File: config.mk
export PLATFORM = ihp-sg13g2
export DESIGN_NAME = axi_hp_burst_reader
export DESIGN_NICKNAME = d
export VERILOG_FILES = /design/src/rtl/axi_hp_burst_reader.sv
export SDC_FILE = /design/constraint.sdc
export NUM_CORES = 1
export LEC_CHECK = 0
export ABC_AREA = 1
export BUFFER_PORTS_ARGS = -buffer_cell sg13g2_buf_2
export CORE_MARGIN = 20
export CORE_UTILIZATION = 44
export CTS_CLUSTER_SIZE = 7
export DETAILED_ROUTE_END_ITERATION = 10
export GPL_ROUTABILITY_DRIVEN = 0
export PLACE_DENSITY_LB_ADDON = 0.15
export SLEW_MARGIN = 20
export SYNTH_ARGS = -nofsm -noshare
export SYNTH_HDL_FRONTEND = slang
export SYNTH_SLANG_ARGS = --single-unit
File: constraint.sdc
create_clock -name CLK -period 0.8 [get_ports CLK]
set_input_delay 0.16 -clock CLK [delete_from_list [all_inputs] [get_ports CLK]]
set_output_delay 0.16 -clock CLK [all_outputs]
set_load 0.01 [all_outputs]
File: src/rtl/axi_hp_burst_reader.sv
// AXI3/AXI4 HP-port INCR burst read engine with multiple outstanding bursts.
// Streams returned beats with one-cycle latency and flags protocol errors.
module axi_hp_burst_reader #(
    parameter int BURST_SIZE      = 8,
    parameter int DATA_WIDTH      = 32,
    parameter int ADDR_BITS       = 29,
    parameter int MAX_OUTSTANDING = 2,
    parameter int AXI4            = 0,
    localparam int LEN_W          = (AXI4 != 0) ? 8 : 4
) (
    input  logic                  CLK,
    input  logic                  RESET,
    input  logic [ADDR_BITS-1:0]  DMA_RD_ADDR,
    input  logic                  DMA_START,
    output logic                  DMA_READY,
    output logic [DATA_WIDTH-1:0] DMA_RD_DATA,
    output logic                  DMA_RD_DATA_VALID,
    output logic                  DMA_RD_LAST,
    output logic                  DMA_ERROR,
    input  logic                  DMA_ERROR_CLEAR,
    input  logic                  m00_axi_arready,
    output logic [31:0]           m00_axi_araddr,
    output logic [LEN_W-1:0]      m00_axi_arlen,
    output logic [2:0]            m00_axi_arsize,
    output logic [1:0]            m00_axi_arburst,
    output logic                  m00_axi_arvalid,
    input  logic                  m00_axi_rvalid,
    input  logic [DATA_WIDTH-1:0] m00_axi_rdata,
    input  logic [1:0]            m00_axi_rresp,
    input  logic                  m00_axi_rlast,
    output logic                  m00_axi_rready
);

    localparam int SZ = (DATA_WIDTH == 64) ? 3 : 2;
    localparam int PW = $clog2(MAX_OUTSTANDING + 1);
    localparam int BW = (BURST_SIZE > 1) ? $clog2(BURST_SIZE) : 1;
    localparam logic [BW-1:0] BEAT_LAST = BW'(BURST_SIZE - 1);
    localparam logic [PW-1:0] PEND_MAX  = PW'(MAX_OUTSTANDING);

    logic                  arvalid_q, arvalid_d;
    logic [31:0]           araddr_q, araddr_d;
    logic                  rready_q;
    logic [DATA_WIDTH-1:0] data_q, data_d;
    logic                  valid_q, valid_d;
    logic                  last_q, last_d;
    logic                  err_q, err_d;
    logic [PW-1:0]         pend_q, pend_d;
    logic [BW-1:0]         beat_q, beat_d;

    logic accept;
    logic r_hs;
    logic beat_end;
    logic pend_dec;
    logic err_set;

    assign DMA_READY = RESET & ~arvalid_q & (pend_q < PEND_MAX);
    assign accept    = DMA_START & DMA_READY;
    assign r_hs      = m00_axi_rvalid & rready_q;
    assign beat_end  = (beat_q == BEAT_LAST);
    assign pend_dec  = r_hs & m00_axi_rlast & (pend_q != '0);
    assign err_set   = r_hs & ((m00_axi_rresp != 2'b00)
                             | (m00_axi_rlast != beat_end)
                             | (pend_q == '0));

    assign m00_axi_arvalid = arvalid_q;
    assign m00_axi_araddr  = araddr_q;
    assign m00_axi_arlen   = LEN_W'(BURST_SIZE - 1);
    assign m00_axi_arsize  = 3'(SZ);
    assign m00_axi_arburst = 2'b01;
    assign m00_axi_rready  = rready_q;

    assign DMA_RD_DATA       = data_q;
    assign DMA_RD_DATA_VALID = valid_q;
    assign DMA_RD_LAST       = last_q;
    assign DMA_ERROR         = err_q;

    // Next-state for AR request, outstanding count, beat tracking and error flag
    always_comb begin
        arvalid_d = arvalid_q;
        araddr_d  = araddr_q;
        if (accept) begin
            arvalid_d = 1'b1;
            araddr_d  = 32'({DMA_RD_ADDR, {SZ{1'b0}}});
        end else if (arvalid_q && m00_axi_arready) begin
            arvalid_d = 1'b0;
        end

        pend_d = pend_q;
        if (accept && !pend_dec) begin
            pend_d = pend_q + 1'b1;
        end else if (!accept && pend_dec) begin
            pend_d = pend_q - 1'b1;
        end

        data_d  = r_hs ? m00_axi_rdata : data_q;
        valid_d = r_hs;
        last_d  = r_hs & beat_end;

        beat_d = beat_q;
        if (r_hs) begin
            beat_d = beat_end ? '0 : beat_q + 1'b1;
        end

        // A new error in the same cycle as a clear must survive.
        err_d = err_set | (err_q & ~DMA_ERROR_CLEAR);
    end

    // State registers with synchronous active-low reset
    always_ff @(posedge CLK) begin
        if (!RESET) begin
            arvalid_q <= 1'b0;
            araddr_q  <= '0;
            rready_q  <= 1'b0;
            data_q    <= '0;
            valid_q   <= 1'b0;
            last_q    <= 1'b0;
            err_q     <= 1'b0;
            pend_q    <= '0;
            beat_q    <= '0;
        end else begin
            arvalid_q <= arvalid_d;
            araddr_q  <= araddr_d;
            rready_q  <= 1'b1;
            data_q    <= data_d;
            valid_q   <= valid_d;
            last_q    <= last_d;
            err_q     <= err_d;
            pend_q    <= pend_d;
            beat_q    <= beat_d;
        end
    end

endmodule

Yosys cells after proc, flatten, opt, wreduce, memory -nomap -nowiden:

Index checks and enable logic that the tools add are counted.

* flip-flop bits (word level): 71
* output and inout bits: 79

* reduce and logical (&&, ||, !) cells: 10
* $add $sub $neg: 3
* muxes and demuxes: 6
* equal/unequal tests: 2
* order comparisons: 1
* bitwise gates (word level): 14

Operators with widths (count)
* $and A1 B1 Y1: 9
* $reduce_bool A2 Y1: 4
* $mux W2: 2
* $add A3 B1 Y3 const B: 1
* $eq A3 B3 Y1 const B: 1
* $logic_and A1 B1 Y1: 3
* $mux W1: 3
* $mux W3: 1
* $or A1 B1 Y1: 3
* $add A2 B1 Y2 const B: 1
* $logic_not A1 Y1: 2
* $logic_not A2 Y1: 1
* $lt A2 B2 Y1 const B: 1
* $not A1 Y1: 2
* $sub A2 B1 Y2 const B: 1
* $ne A1 B1 Y1: 1

Longest topological paths before layout:

Gate-level depths: netlist of the first run.

* word-level depth: 8
* mapped depth: 8

Worst setup path after synthesis of the first run:

No wires, ideal clock.

* path type: reg2reg
* from: register arvalid_q (netlist: m00_axi_arvalid)
* to: register araddr_q[10] (netlist: m00_axi_araddr[10])
* clock period less this slack: 0.781 ns
* data arrival time: 0.658 ns
* library setup time: 0.123 ns
* slack: 0.019 ns
* cell stages (with the launch flop): 7
* buffers on the path: 2
* cells stage by stage: dfrbpq_1 -> nor2_2 -> nand3_1 -> buf_4 -> buf_4 -> o21ai_1 -> a21oi_2

* longest elaborated chain between the ends: 4

RTL lines
* start, declared: line 40 `logic arvalid_q, arvalid_d;`
* start signal, assigned: line 121 `arvalid_q <= arvalid_d;`
* $not A1 Y1: line 56 `assign DMA_READY = RESET & ~arvalid_q & (pend_q < PEND_MAX);`
* $and A1 B1 Y1 (2 in a row): line 56
* $and A1 B1 Y1: line 57 `assign accept = DMA_START & DMA_READY;`
* end signal, assigned: line 122 `araddr_q <= araddr_d;`
* end, declared: line 41 `logic [31:0] araddr_q, araddr_d;`

Every way passes these cells.
A chain may end at the register's enable or synchronous reset.

Final worst setup path of the first run:

* from: register pend_q[1]
* to: output DMA_READY

* longest elaborated chain between the ends: 2

RTL lines
* start, declared: line 47 `logic [PW-1:0] pend_q, pend_d;`
* start signal, assigned: line 128 `pend_q <= pend_d;`
* $lt A2 B2 Y1: line 56
* $and A1 B1 Y1: line 56
* end, declared: line 15 `output logic DMA_READY,`

Every way passes these cells.

==> results of run 1 <==
-- synthesized netlist by cell type --
library cell	n
a21oi_1	56
a21oi_2	10
buf_1	22
buf_2	4
buf_4	4
buf_8	3
dfrbpq_1	71
inv_1	68
nand2_1	8
nand2_2	2
nand2b_1	2
nand3_1	4
nor2_1	8
nor2_2	1
nor2b_1	2
nor3_1	4
o21ai_1	64
tiehi	1
tielo	1
-- metrics by stage --
step | total power [uW] | setup WS [ns] | hold slack, ns
CTS | 8630 | -0.243 | 0.0155
finish | 8930 | -0.231 | 0.0249
floorplan | 5580 | 0.0192 | 0.192
global placement | 5970 | -0.0473 | 0.273
global route | 9240 | -0.292 | 0.00410
detailed placement | 6000 | -0.0869 | 0.277
-- logic make-up after synthesis --
| family | Yosys count | share of synthesized area (%) |
|---|---|---|
| simple gates | 31 | 4.54 |
| flops | 71 | 61.2 |
| other cells | 2 | 0.256 |
| buf+inv | 101 | 12.2 |
| compound gates | 130 | 21.7 |
-- sequential cells by signal (all words and copies together) (netlist names) --
register,count
m00_axi_rready,1
DMA_RD_DATA,32
DMA_RD_LAST,1
DMA_ERROR,1
m00_axi_araddr,29
DMA_RD_DATA_VALID,1
beat_q,3
pend_q,2
m00_axi_arvalid,1
-- power by group through the flow --
stage / Clock, uW / Sequential [uW] / Combinational, uW
global placement: 0 / 5190 / 782
finish: 2550 / 5180 / 1200
CTS: 2580 / 5160 / 901
floorplan: 0 / 5240 / 345
detailed placement: 0 / 5200 / 801
global route: 2740 / 5190 / 1300
-- per-layer routing --
| layer | vias up | track usage, % | share of wire [%] |
|---|---|---|---|
| Metal5 | - | 0 | 0 |
| Metal4 | 0 | 0 | 1.1 |
| Metal3 | 26 | 11.3 | 39 |
| Metal2 | 1300 | 19.8 | 60 |
| Metal1 | 1646 | - | - |
-- layout by cell type, fill, tap and decap left out --
master,count
nor2_2,3
tielo,7
buf_2,136
inv_1,76
buf_4,3
dfrbpq_2,21
nor3_1,1
dlygate4sd3_1,1
dfrbpq_1,50
nor2b_1,1
nor2_1,6
tiehi,76
nor3_2,3
a21oi_1,53
buf_1,51
buf_8,37
buf_16,20
inv_2,1
nand2b_1,2
nand2_2,6
a21oi_2,13
nand2_1,4
nand3_1,4
o21ai_1,64
nor2b_2,1
-- timing repair --
action                                  4_1_cts  5_1_grt
endpoints found under the setup margin       55      119
hold endpoints to repair                      0        1
hold buffers                                  0        1
setup buffers                                 7       35
resized for setup                            36       85
pin swaps                                     8       19
-- layout make-up --
type / count / area [um^2]
sequential: 71 / 3520
timing repair buffer: 231 / 3050
fill: 515 / 2880
multi-input combinational: 161 / 1550
tie: 83 / 602
clock buffer: 17 / 392
inverter: 68 / 372
clock inverter: 9 / 49.0
-- critical path: cells and delay by family (launching register included) --
| kind | cells | cell delay [ns] |
|---|---|---|
| simple gates | 2 | 0.10 |
| flops | 1 | 0.19 |
| buf+inv | 4 | 0.25 |
-- worst min path at each step --
stage	end	startpoint	slack (ns)	cells past startpoint
final	m00_axi_araddr[28]$_SDFFE_PN0P_	DMA_RD_ADDR[26]	0.02	3
after global routing	DMA_RD_DATA[30]$_SDFFE_PN0P_	m00_axi_rdata[30]	0.004	3
after CTS	DMA_RD_DATA[6]$_SDFFE_PN0P_	m00_axi_rdata[6]	0.02	3
after detailed placement	m00_axi_araddr[26]$_SDFFE_PN0P_	m00_axi_araddr[26]$_SDFFE_PN0P_	0.28	2
after global placement	DMA_RD_DATA[16]$_SDFFE_PN0P_	DMA_RD_DATA[16]$_SDFFE_PN0P_	0.27	2
after floorplan	m00_axi_rready$_DFF_P_	RESET	0.19	0
==> summary.txt, run 1 <==
Timing
  • Max Slew Vio Count: 0
  • Fmax: roughly 0.97 GHz
  • Fin worst setup slack: -0.231 ns
  • TNS Setup: -5.28 ns
  • Tcrit/Tclk final: 129%
  • Clock Skew: 0.00568 ns
  • Relative slew slack: approximately 92%
  • Hold violation total from the final report: 0
  • Max-fanout violation count: 1
  • Min Clock Period, post-route: roughly 1.0 ns
  • Final setup vio count: 60
  • Worst slew pin tran: approximately 0.19 ns
  • RSZ-0062 raised after global routing: true

Drt
  • Residual DRC: 0
  • Routed Antenna Nets: 0
  • Initial DRC count: 178
  • Drt pass-1 iters: 4
  • Routed wire length: around 14000 um
  • Vias per std cell: 4.64
  • DR WL Metal4: ~160 um
  • WL Metal3: ~5600 um
  • Wl on Metal2: 8590 um
  • WL/cell: ~22 um
  • Via count: 2972

Power
  • Clock power share: between 20 and 30%
  • Static leakage: approximately 0.27 uW
  • Switching pwr: ~1600 uW
  • Cell Int Power: between 7000 and 8000 uW
  • Sw frac: between 15 and 20%
  • Sequential power share: about 58%
  • Part of the power in combinational logic: a little over an eighth
  • Maximum VDD drop: roughly 14 mV
  • PwrDens: roughly 940 nW/um^2

Worst setup path
  • Setup crit start: pend_q[1]$_SDFFE_PN0P_
  • Crit path DAT: just under 0.9 ns
  • R2r startpoint: pend_q[1]$_SDFFE_PN0P_
  • Critical path launch point type: register
  • Worst path cell trace: nor2_2, buf_2, nand2_2, buf_1, inv_2, buf_8
  • Worst setup path endpoint: DMA_READY
  • Worst path max stage delay: between 0.15 and 0.2 ns
  • Critical path's slowest cell: dfrbpq_2
  • Required time worst endpoint: between 0.6 and 0.7 ns
  • Critical path type: register to primary output
  • FF-to-FF path depth: 8
  • Crit-path max FO: 2
  • Critical path endpoint category: primary output
  • Flop2flop setup slack: -0.21 ns
  • R2R Path End: m00_axi_araddr[4]$_SDFFE_PN0P_

GRT
  • First-pass GRT wire length: between 15000 and 20000 um
  • All-Layer GR Usage: about 7.5%
  • Largest net degree at the start of global routing: 17
  • Overflow after GRT: 0
  • Initial antenna violation count: 0
  • Vias in the first global route: 2970

Floorplanning
  • Die width: ~150 um
  • Core area: about 12000 um^2
  • Die height: roughly 150 um
  • Tapcells: 0
  • Initial Util: a little under half
  • FP Rows: 29
  • Die Area: roughly 24000 um^2
  • # IOs: ~150

Clocking
  • Total CTS buffers: 17
  • CTS tree: done
  • Clock Latency Late Sink: 0.33 ns
  • Clock root buffer: buf_4
  • Sink Count: 71
  • H-tree lvl count: 4
  • CTS Buffer Depth: 2
  • Clock transition at the registers of the reported paths: 0.03 ns

Final layout
  • Layout area overhead: 68.0%
  • Layout Nets: 703
  • Proportion of layout cells with a drive suffix above 1: approximately two fifths
  • Final core occ: 76.8%
  • Number of inserted diodes: 0
  • Non-filler instance count after layout: 640
  • Final instance area: 9540 um^2

Yosys
  • Warnings from Yosys: 1
  • Post-synthesis cell type count: 19
  • Syn Area/Cell: approximately 17 um^2
  • Synth area leader: dfrbpq_1
  • Seq/Total Area, Yosys: just over 60%
  • Post-Synthesis Cell Area: approximately 5700 um^2
  • Synth Instances: 335
  • Top-area cell type share of the netlist area: about three fifths
  • Yosys reg bits: 71
  • Synth area leaders: dfrbpq_1, o21ai_1, a21oi_1, inv_1, buf_1

Job
  • Max Cap Viol: 0

Placement
  • Cell Area, Placed: 7700 um^2
  • DP Wirelength: between 10000 and 15000 um
  • Placed Cells: about 570
  • Count of input and output buffers: ~140

Min path
  • Hold Crit Class: primary input to register

Run status
  • Failing checks: fanout limit, setup timing
  • Status: finished with violations
(Power assumes the default switching activity.)
==> inputs of run 2 (changes only) <==
- clock period: 0.8 -> 1.1 ns (I/O delays scaled with it)
==> run 2 against run 1 <==
Effect of this change:
- the flow finishes with violations (fanout limit)
- global-route usage decreased by 0.32 points
- core utilization decreased by 13 points
- clock skew decreased by 0.0027 ns
- clock-buffer cell count unchanged
- critical path depth decreased by 2
- cell area decreased by 17%
==> summary.txt, run 2 (synthesis gave the netlist of run 1 again) <==
Floorplanning
  • # IOs: 149 (unchanged)
  • Die height: 154 um (unchanged)
  • Initial Util: 45.7% (unchanged)
  • Core area: 12400 um^2 (unchanged)
  • FP Rows: 29 (unchanged)
  • Die width: 154 um (unchanged)
  • Tapcells: 0 (unchanged)
  • Die Area: 23600 um^2 (unchanged)

Timing
  • Hold violation total from the final report: 0 (unchanged)
  • Final setup vio count: 0 (-100%)
  • Relative slew slack: 92.6% (+0.18 points)
  • Min Clock Period, post-route: approximately 1 ns
  • TNS Setup: 0 ns (+5.28 ns)
  • Max-fanout violation count: 1 (unchanged)
  • RSZ-0062 raised after global routing: false
  • Tcrit/Tclk final: approximately 90%
  • Max Slew Vio Count: 0 (unchanged)
  • Fmax: 0.993 GHz
  • Fin worst setup slack: 0.0929 ns (+0.324 ns)
  • Clock Skew: 0.00293 ns (-0.00275 ns)
  • Worst slew pin tran: 0.185 ns (-0.00443 ns)

Drt
  • Routed Antenna Nets: 0 (unchanged)
  • Via count: 2691 (-9.5%)
  • Drt pass-1 iters: 4 (unchanged)
  • Routed wire length: 12400 um (-13%)
  • DR WL Metal4: 77 um (-53%)
  • Residual DRC: 0 (unchanged)
  • WL/cell: 21.2 um (-5.2%)
  • Wl on Metal2: 7000 um (-18%)
  • Vias per std cell: 4.60 (-0.94%)
  • Initial DRC count: 82 (-54%)
  • WL Metal3: 5340 um (-4.2%)

GRT
  • Initial antenna violation count: 0 (unchanged)
  • Largest net degree at the start of global routing: 17 (unchanged)
  • Vias in the first global route: 2840 (-4.4%)
  • Overflow after GRT: 0 (unchanged)
  • First-pass GRT wire length: 18700 um (-4.5%)
  • All-Layer GR Usage: 7.22% (-0.32 points)

Final layout
  • Number of inserted diodes: 0 (unchanged)
  • Non-filler instance count after layout: 585 (-8.6%)
  • Layout area overhead: 39.7%
  • Proportion of layout cells with a drive suffix above 1: 29.6% (-8.6 points)
  • Most frequent cells in the layout: buf_2, inv_1, tiehi, dfrbpq_1, o21ai_1
  • Layout Nets: 648 (-7.8%)
  • Max FFs per register: 32 (unchanged)
  • Most common cell after layout, fill and taps aside: buf_2

Power
  • Tot Pwr: 6110 uW (-32%)
  • PwrDens: 770 nW/um^2 (-18%)
  • Static leakage: 0.319 uW (+16%)
  • Maximum VDD drop: 10.9 mV (-20%)

Placement
  • Dpl ws: -0.0542 ns (+0.0328 ns)
  • Count of input and output buffers: 136 (unchanged)
  • Placed Cells: 559 (-2.4%)
  • DP Wirelength: 10400 um (-0.72%)

Worst setup path
  • Crit-path max FO: 3 (+1)
  • Required time worst endpoint: 0.88 ns (+0.24 ns)
  • Crit path DAT: 0.79 ns (-0.08 ns)
  • Critical path endpoint category: primary output
  • Critical path launch point type: register
  • Critical path type: register to primary output

Clocking
  • Clock transition at the registers of the reported paths: 0.03 ns (about the same)
  • Clock Latency Late Sink: 0.33 ns (about the same)
  • CTS Buffer Depth: 2 (unchanged)
  • Clock root buffer: buf_4
  • H-tree lvl count: 4 (unchanged)
  • Sink Count: 71 (unchanged)
  • Total CTS buffers: 17 (unchanged)
  • Hold bufs inserted after CTS: 0 (unchanged)
  • Number of gates resized after CTS: 0 (-100%)
  • CTS tree: done
  • Setup bufs post-CTS: 0 (-7)

Run status
  • Status: finished with violations
  • Failing checks: fanout limit

Min path
  • Hold Crit Class: primary input to register

Job
  • Max Cap Viol: 0 (unchanged)
[run 2: through the flow]
step / utilization (%) / instance area [um^2] / hold WS, ns
floorplan: - / 6270 / 0.252
global placement: 60.3 / 7490 / 0.274
detailed placement: 60.4 / 7500 / 0.278
CTS: 63.9 / 7940 / 0.0772
global route: 63.9 / 7940 / 0.0748
finish: 63.9 / 7940 / 0.0927
[run 2: worst paths after layout]
kind	to	slack (ns)	cells past startpoint	start
min	m00_axi_araddr[17]$_SDFFE_PN0P_	0.09	3	DMA_RD_ADDR[15]
max	DMA_READY	0.09	4	m00_axi_arvalid$_SDFFE_PN0P_
min reg2reg	DMA_RD_DATA[31]$_SDFFE_PN0P_	0.29	2	DMA_RD_DATA[31]$_SDFFE_PN0P_
max reg2reg	m00_axi_araddr[30]$_SDFFE_PN0P_	0.17	6	m00_axi_arvalid$_SDFFE_PN0P_
[run 2: cell type report]
class,count,area (um^2)
clock buffers,17,392
clock inverters,9,49.0
fillers,686,4480
inverters,68,370
multi-input cells,161,1490
flip-flops and latches,71,3480
tie cells,83,602
repair buffers,176,1550
[run 2: per-layer routing]
layer,vias up,track usage (%),part of all wire (%)
Metal3,19,11.0,43
Metal4,0,0,0.62
Metal1,1534,-,-
Metal2,1138,18.8,56
Metal5,-,0,0
[run 2: worst max-delay path, stage by stage (launching register included)]
cell and delay, ns:
dfrbpq_1 0.19, nor2_2 0.07, nand2_1 0.07, inv_1 0.04, buf_2 0.09
[run 2: power breakdown]
| part | total (uW) | internal, uW | switching, uW |
|---|---|---|---|
| Sequential | 3750 | 3700 | 52.7 |
| Clock | 1810 | 1120 | 696 |
| Combinational | 543 | 236 | 307 |
| Total | 6110 | 5050 | 1060 |
==> inputs of run 3 (changes only) <==
- PLACE_DENSITY: unset -> 0.75
- PLACE_DENSITY_LB_ADDON: 0.15 -> unset
==> run 3 against run 2 <==
Effect of this change:
- die area did not move
- cell count fell by 0.17%
- routed wire length rose by 1.4%
- clock-buffer cell count did not move
- largest power group unchanged
- sequential cell count did not move
- maximum frequency fell by 1.5%
- register-to-register slack got worse by 0.02 ns
- via count rose by 1.0%
- the flow still finishes with violations (fanout limit)
==> summary.txt, run 3 (synthesis gave the netlist of run 1 again) <==
Run status
  • Status: finished with violations
  • Failing checks: fanout limit

Worst setup path
  • R2R Path End: m00_axi_araddr[30]$_SDFFE_PN0P_
  • Critical path endpoint category: primary output
  • FF-to-FF path depth: 6 (unchanged)
  • Flop2flop setup slack: 0.15 ns (-0.02 ns)
  • Required time worst endpoint: 0.88 ns (about the same)
  • Crit path DAT: 0.80 ns (about the same)
  • R2r startpoint: pend_q[1]$_SDFFE_PN0P_
  • Crit-path max FO: 3 (unchanged)
  • Critical path launch point type: register
  • Critical path type: register to primary output

Drt
  • Routed Antenna Nets: 0 (unchanged)
  • Residual DRC: 0 (unchanged)
  • Via count: 2719 (+1.0%)
  • Wl on Metal2: 6490 um (-7.4%)
  • Initial DRC count: 121 (+48%)
  • Routed wire length: 12600 um (+1.4%)
  • Vias per std cell: 4.66 (+1.2%)
  • WL/cell: 21.6 um (+1.6%)
  • Drt pass-1 iters: 5 (+1)
  • WL Metal3: 5970 um (+12%)
  • DR WL Metal4: 130 um (+69%)
  • Uppermost layer routed: Metal4

GRT
  • All-Layer GR Usage: 7.37% (+0.16 points)
  • Overflow after GRT: 0 (unchanged)
  • Vias in the first global route: 2953 (+4.0%)
  • Largest net degree at the start of global routing: 17 (unchanged)
  • First-pass GRT wire length: 19200 um (+2.7%)
  • Initial antenna violation count: 0 (unchanged)

Timing
  • Fmax: 0.978 GHz (-1.5%)
  • Tcrit/Tclk final: 92.9% (+1.4 points)
  • TNS Setup: 0 ns (unchanged)
  • Max Slew Vio Count: 0 (unchanged)
  • Max-fanout violation count: 1 (unchanged)
  • Min Clock Period, post-route: 1.02 ns (+0.0149 ns)
  • Final setup vio count: 0 (unchanged)
  • RSZ-0062 raised after global routing: false
  • Clock Skew: 0.00393 ns (+0.00100 ns)
  • Relative slew slack: 92.3% (-0.29 points)
  • Hold violation total from the final report: 0 (unchanged)
  • Worst slew pin tran: 0.193 ns (+0.00736 ns)

Final layout
  • Most common cell after layout, fill and taps aside: buf_2
  • Fillers: 667 (-2.8%)
  • Max FFs per register: 32 (unchanged)
  • Layout Nets: 647 (-0.15%)
  • Most frequent cells in the layout: buf_2, inv_1, tiehi, dfrbpq_1, o21ai_1
  • Proportion of layout cells with a drive suffix above 1: 30.0% (+0.39 points)
  • Number of inserted diodes: 0 (unchanged)
  • Final core occ: 64.0% (+0.088 points)
  • Layout area overhead: 39.9%

Clocking
  • Clock Latency Late Sink: 0.33 ns (about the same)
  • Setup bufs post-CTS: 0 (unchanged)
  • Clock root buffer: buf_4
  • CTS tree: done
  • Sink Count: 71 (unchanged)
  • CTS Buffer Depth: 2 (unchanged)
  • Number of gates resized after CTS: 0 (unchanged)
  • Clock transition at the registers of the reported paths: 0.03 ns (about the same)
  • H-tree lvl count: 4 (unchanged)
  • Total CTS buffers: 17 (unchanged)
  • Hold bufs inserted after CTS: 0 (unchanged)

Min path
  • Hold Crit Class: primary input to register
  • WHS Endpoint: DMA_ERROR$_SDFF_PN0_
  • Hold_sp: DMA_ERROR_CLEAR
  • Hold path depth: 3 (unchanged)

Placement
  • DP Wirelength: 10600 um (+1.5%)
  • Count of input and output buffers: 136 (unchanged)

Power
  • Static leakage: 0.321 uW (+0.64%)
  • Maximum VDD drop: 9.30 mV (-14%)
  • PwrDens: 770 nW/um^2 (about the same)

Floorplanning
  • # IOs: 149 (unchanged)
  • Die Area: 23600 um^2 (unchanged)
  • Initial Util: 45.7% (unchanged)
  • Core area: 12400 um^2 (unchanged)
  • Die width: 154 um (unchanged)
  • Die height: 154 um (unchanged)
  • FP Rows: 29 (unchanged)
  • Tapcells: 0 (unchanged)

Job
  • Max Cap Viol: 0 (unchanged)
run 3: cell count changes in the layout (fill, tap and decap cells not counted):
cell   before  now
buf_2     140  141
buf_1      33   30
buf_8      16   17
run 3: final cells by class:
type                            count  area [um^2]  share of cell area, %
Sequential cell                    71         3480                   43.8
Timing Repair Buffer              175         1560                   19.7
Multi-Input combinational cell    161         1490                   18.8
Tie cell                           83          602                   7.58
Clock buffer                       17          392                   4.93
Inverter                           68          370                   4.66
Clock inverter                      9         49.0                  0.616
run 3: worst max-delay path, cell delays in order, from the launching register on:
cell	delay (ns)
dfrbpq_1	0.20
nor2_2	0.07
nand2_1	0.08
inv_1	0.04
buf_2	0.08
run 3: where the power goes:
| group | total, uW | internal [uW] | switching, uW |
|---|---|---|---|
| registers | 3750 | 3700 | 55.3 |
| logic | 552 | 239 | 314 |
| clock network | 1810 | 1120 | 695 |
run 3: routing by layer:
metal,up-vias,track usage [%]
Metal1,1526,-
Metal2,1171,17.7
Metal4,0,0.0777
Metal5,-,0
Metal3,22,12.4
run 3: worst max-delay path by stage:
stage	depth (start not counted)	end	slack, ns	startpoint
CTS	4	DMA_READY	0.06	pend_q[1]$_SDFFE_PN0P_
global placement	7	DMA_RD_DATA[19]$_SDFFE_PN0P_	0.16	m00_axi_rvalid
detailed placement	5	DMA_RD_DATA[16]$_SDFFE_PN0P_	0.10	RESET
floorplan	6	m00_axi_araddr[10]$_SDFFE_PN0P_	0.32	m00_axi_arvalid$_SDFFE_PN0P_
finish	4	DMA_READY	0.08	pend_q[1]$_SDFFE_PN0P_
global route	4	DMA_READY	0.02	m00_axi_arvalid$_SDFFE_PN0P_
run 3: metrics by stage:
step / instance area (um^2) / cells / hold slack (ns) / setup slack, ns / power, uW
after floorplan: 6270 / 416 / 0.252 / 0.319 / 4060
after global placement: 7510 / 558 / 0.274 / 0.158 / 4310
after detailed placement: 7510 / 558 / 0.277 / 0.103 / 4340
after CTS: 7950 / 584 / 0.0790 / 0.0610 / 6160
after global routing: 7950 / 584 / 0.0704 / 0.0180 / 6340
final: 7950 / 584 / 0.0839 / 0.0779 / 6120
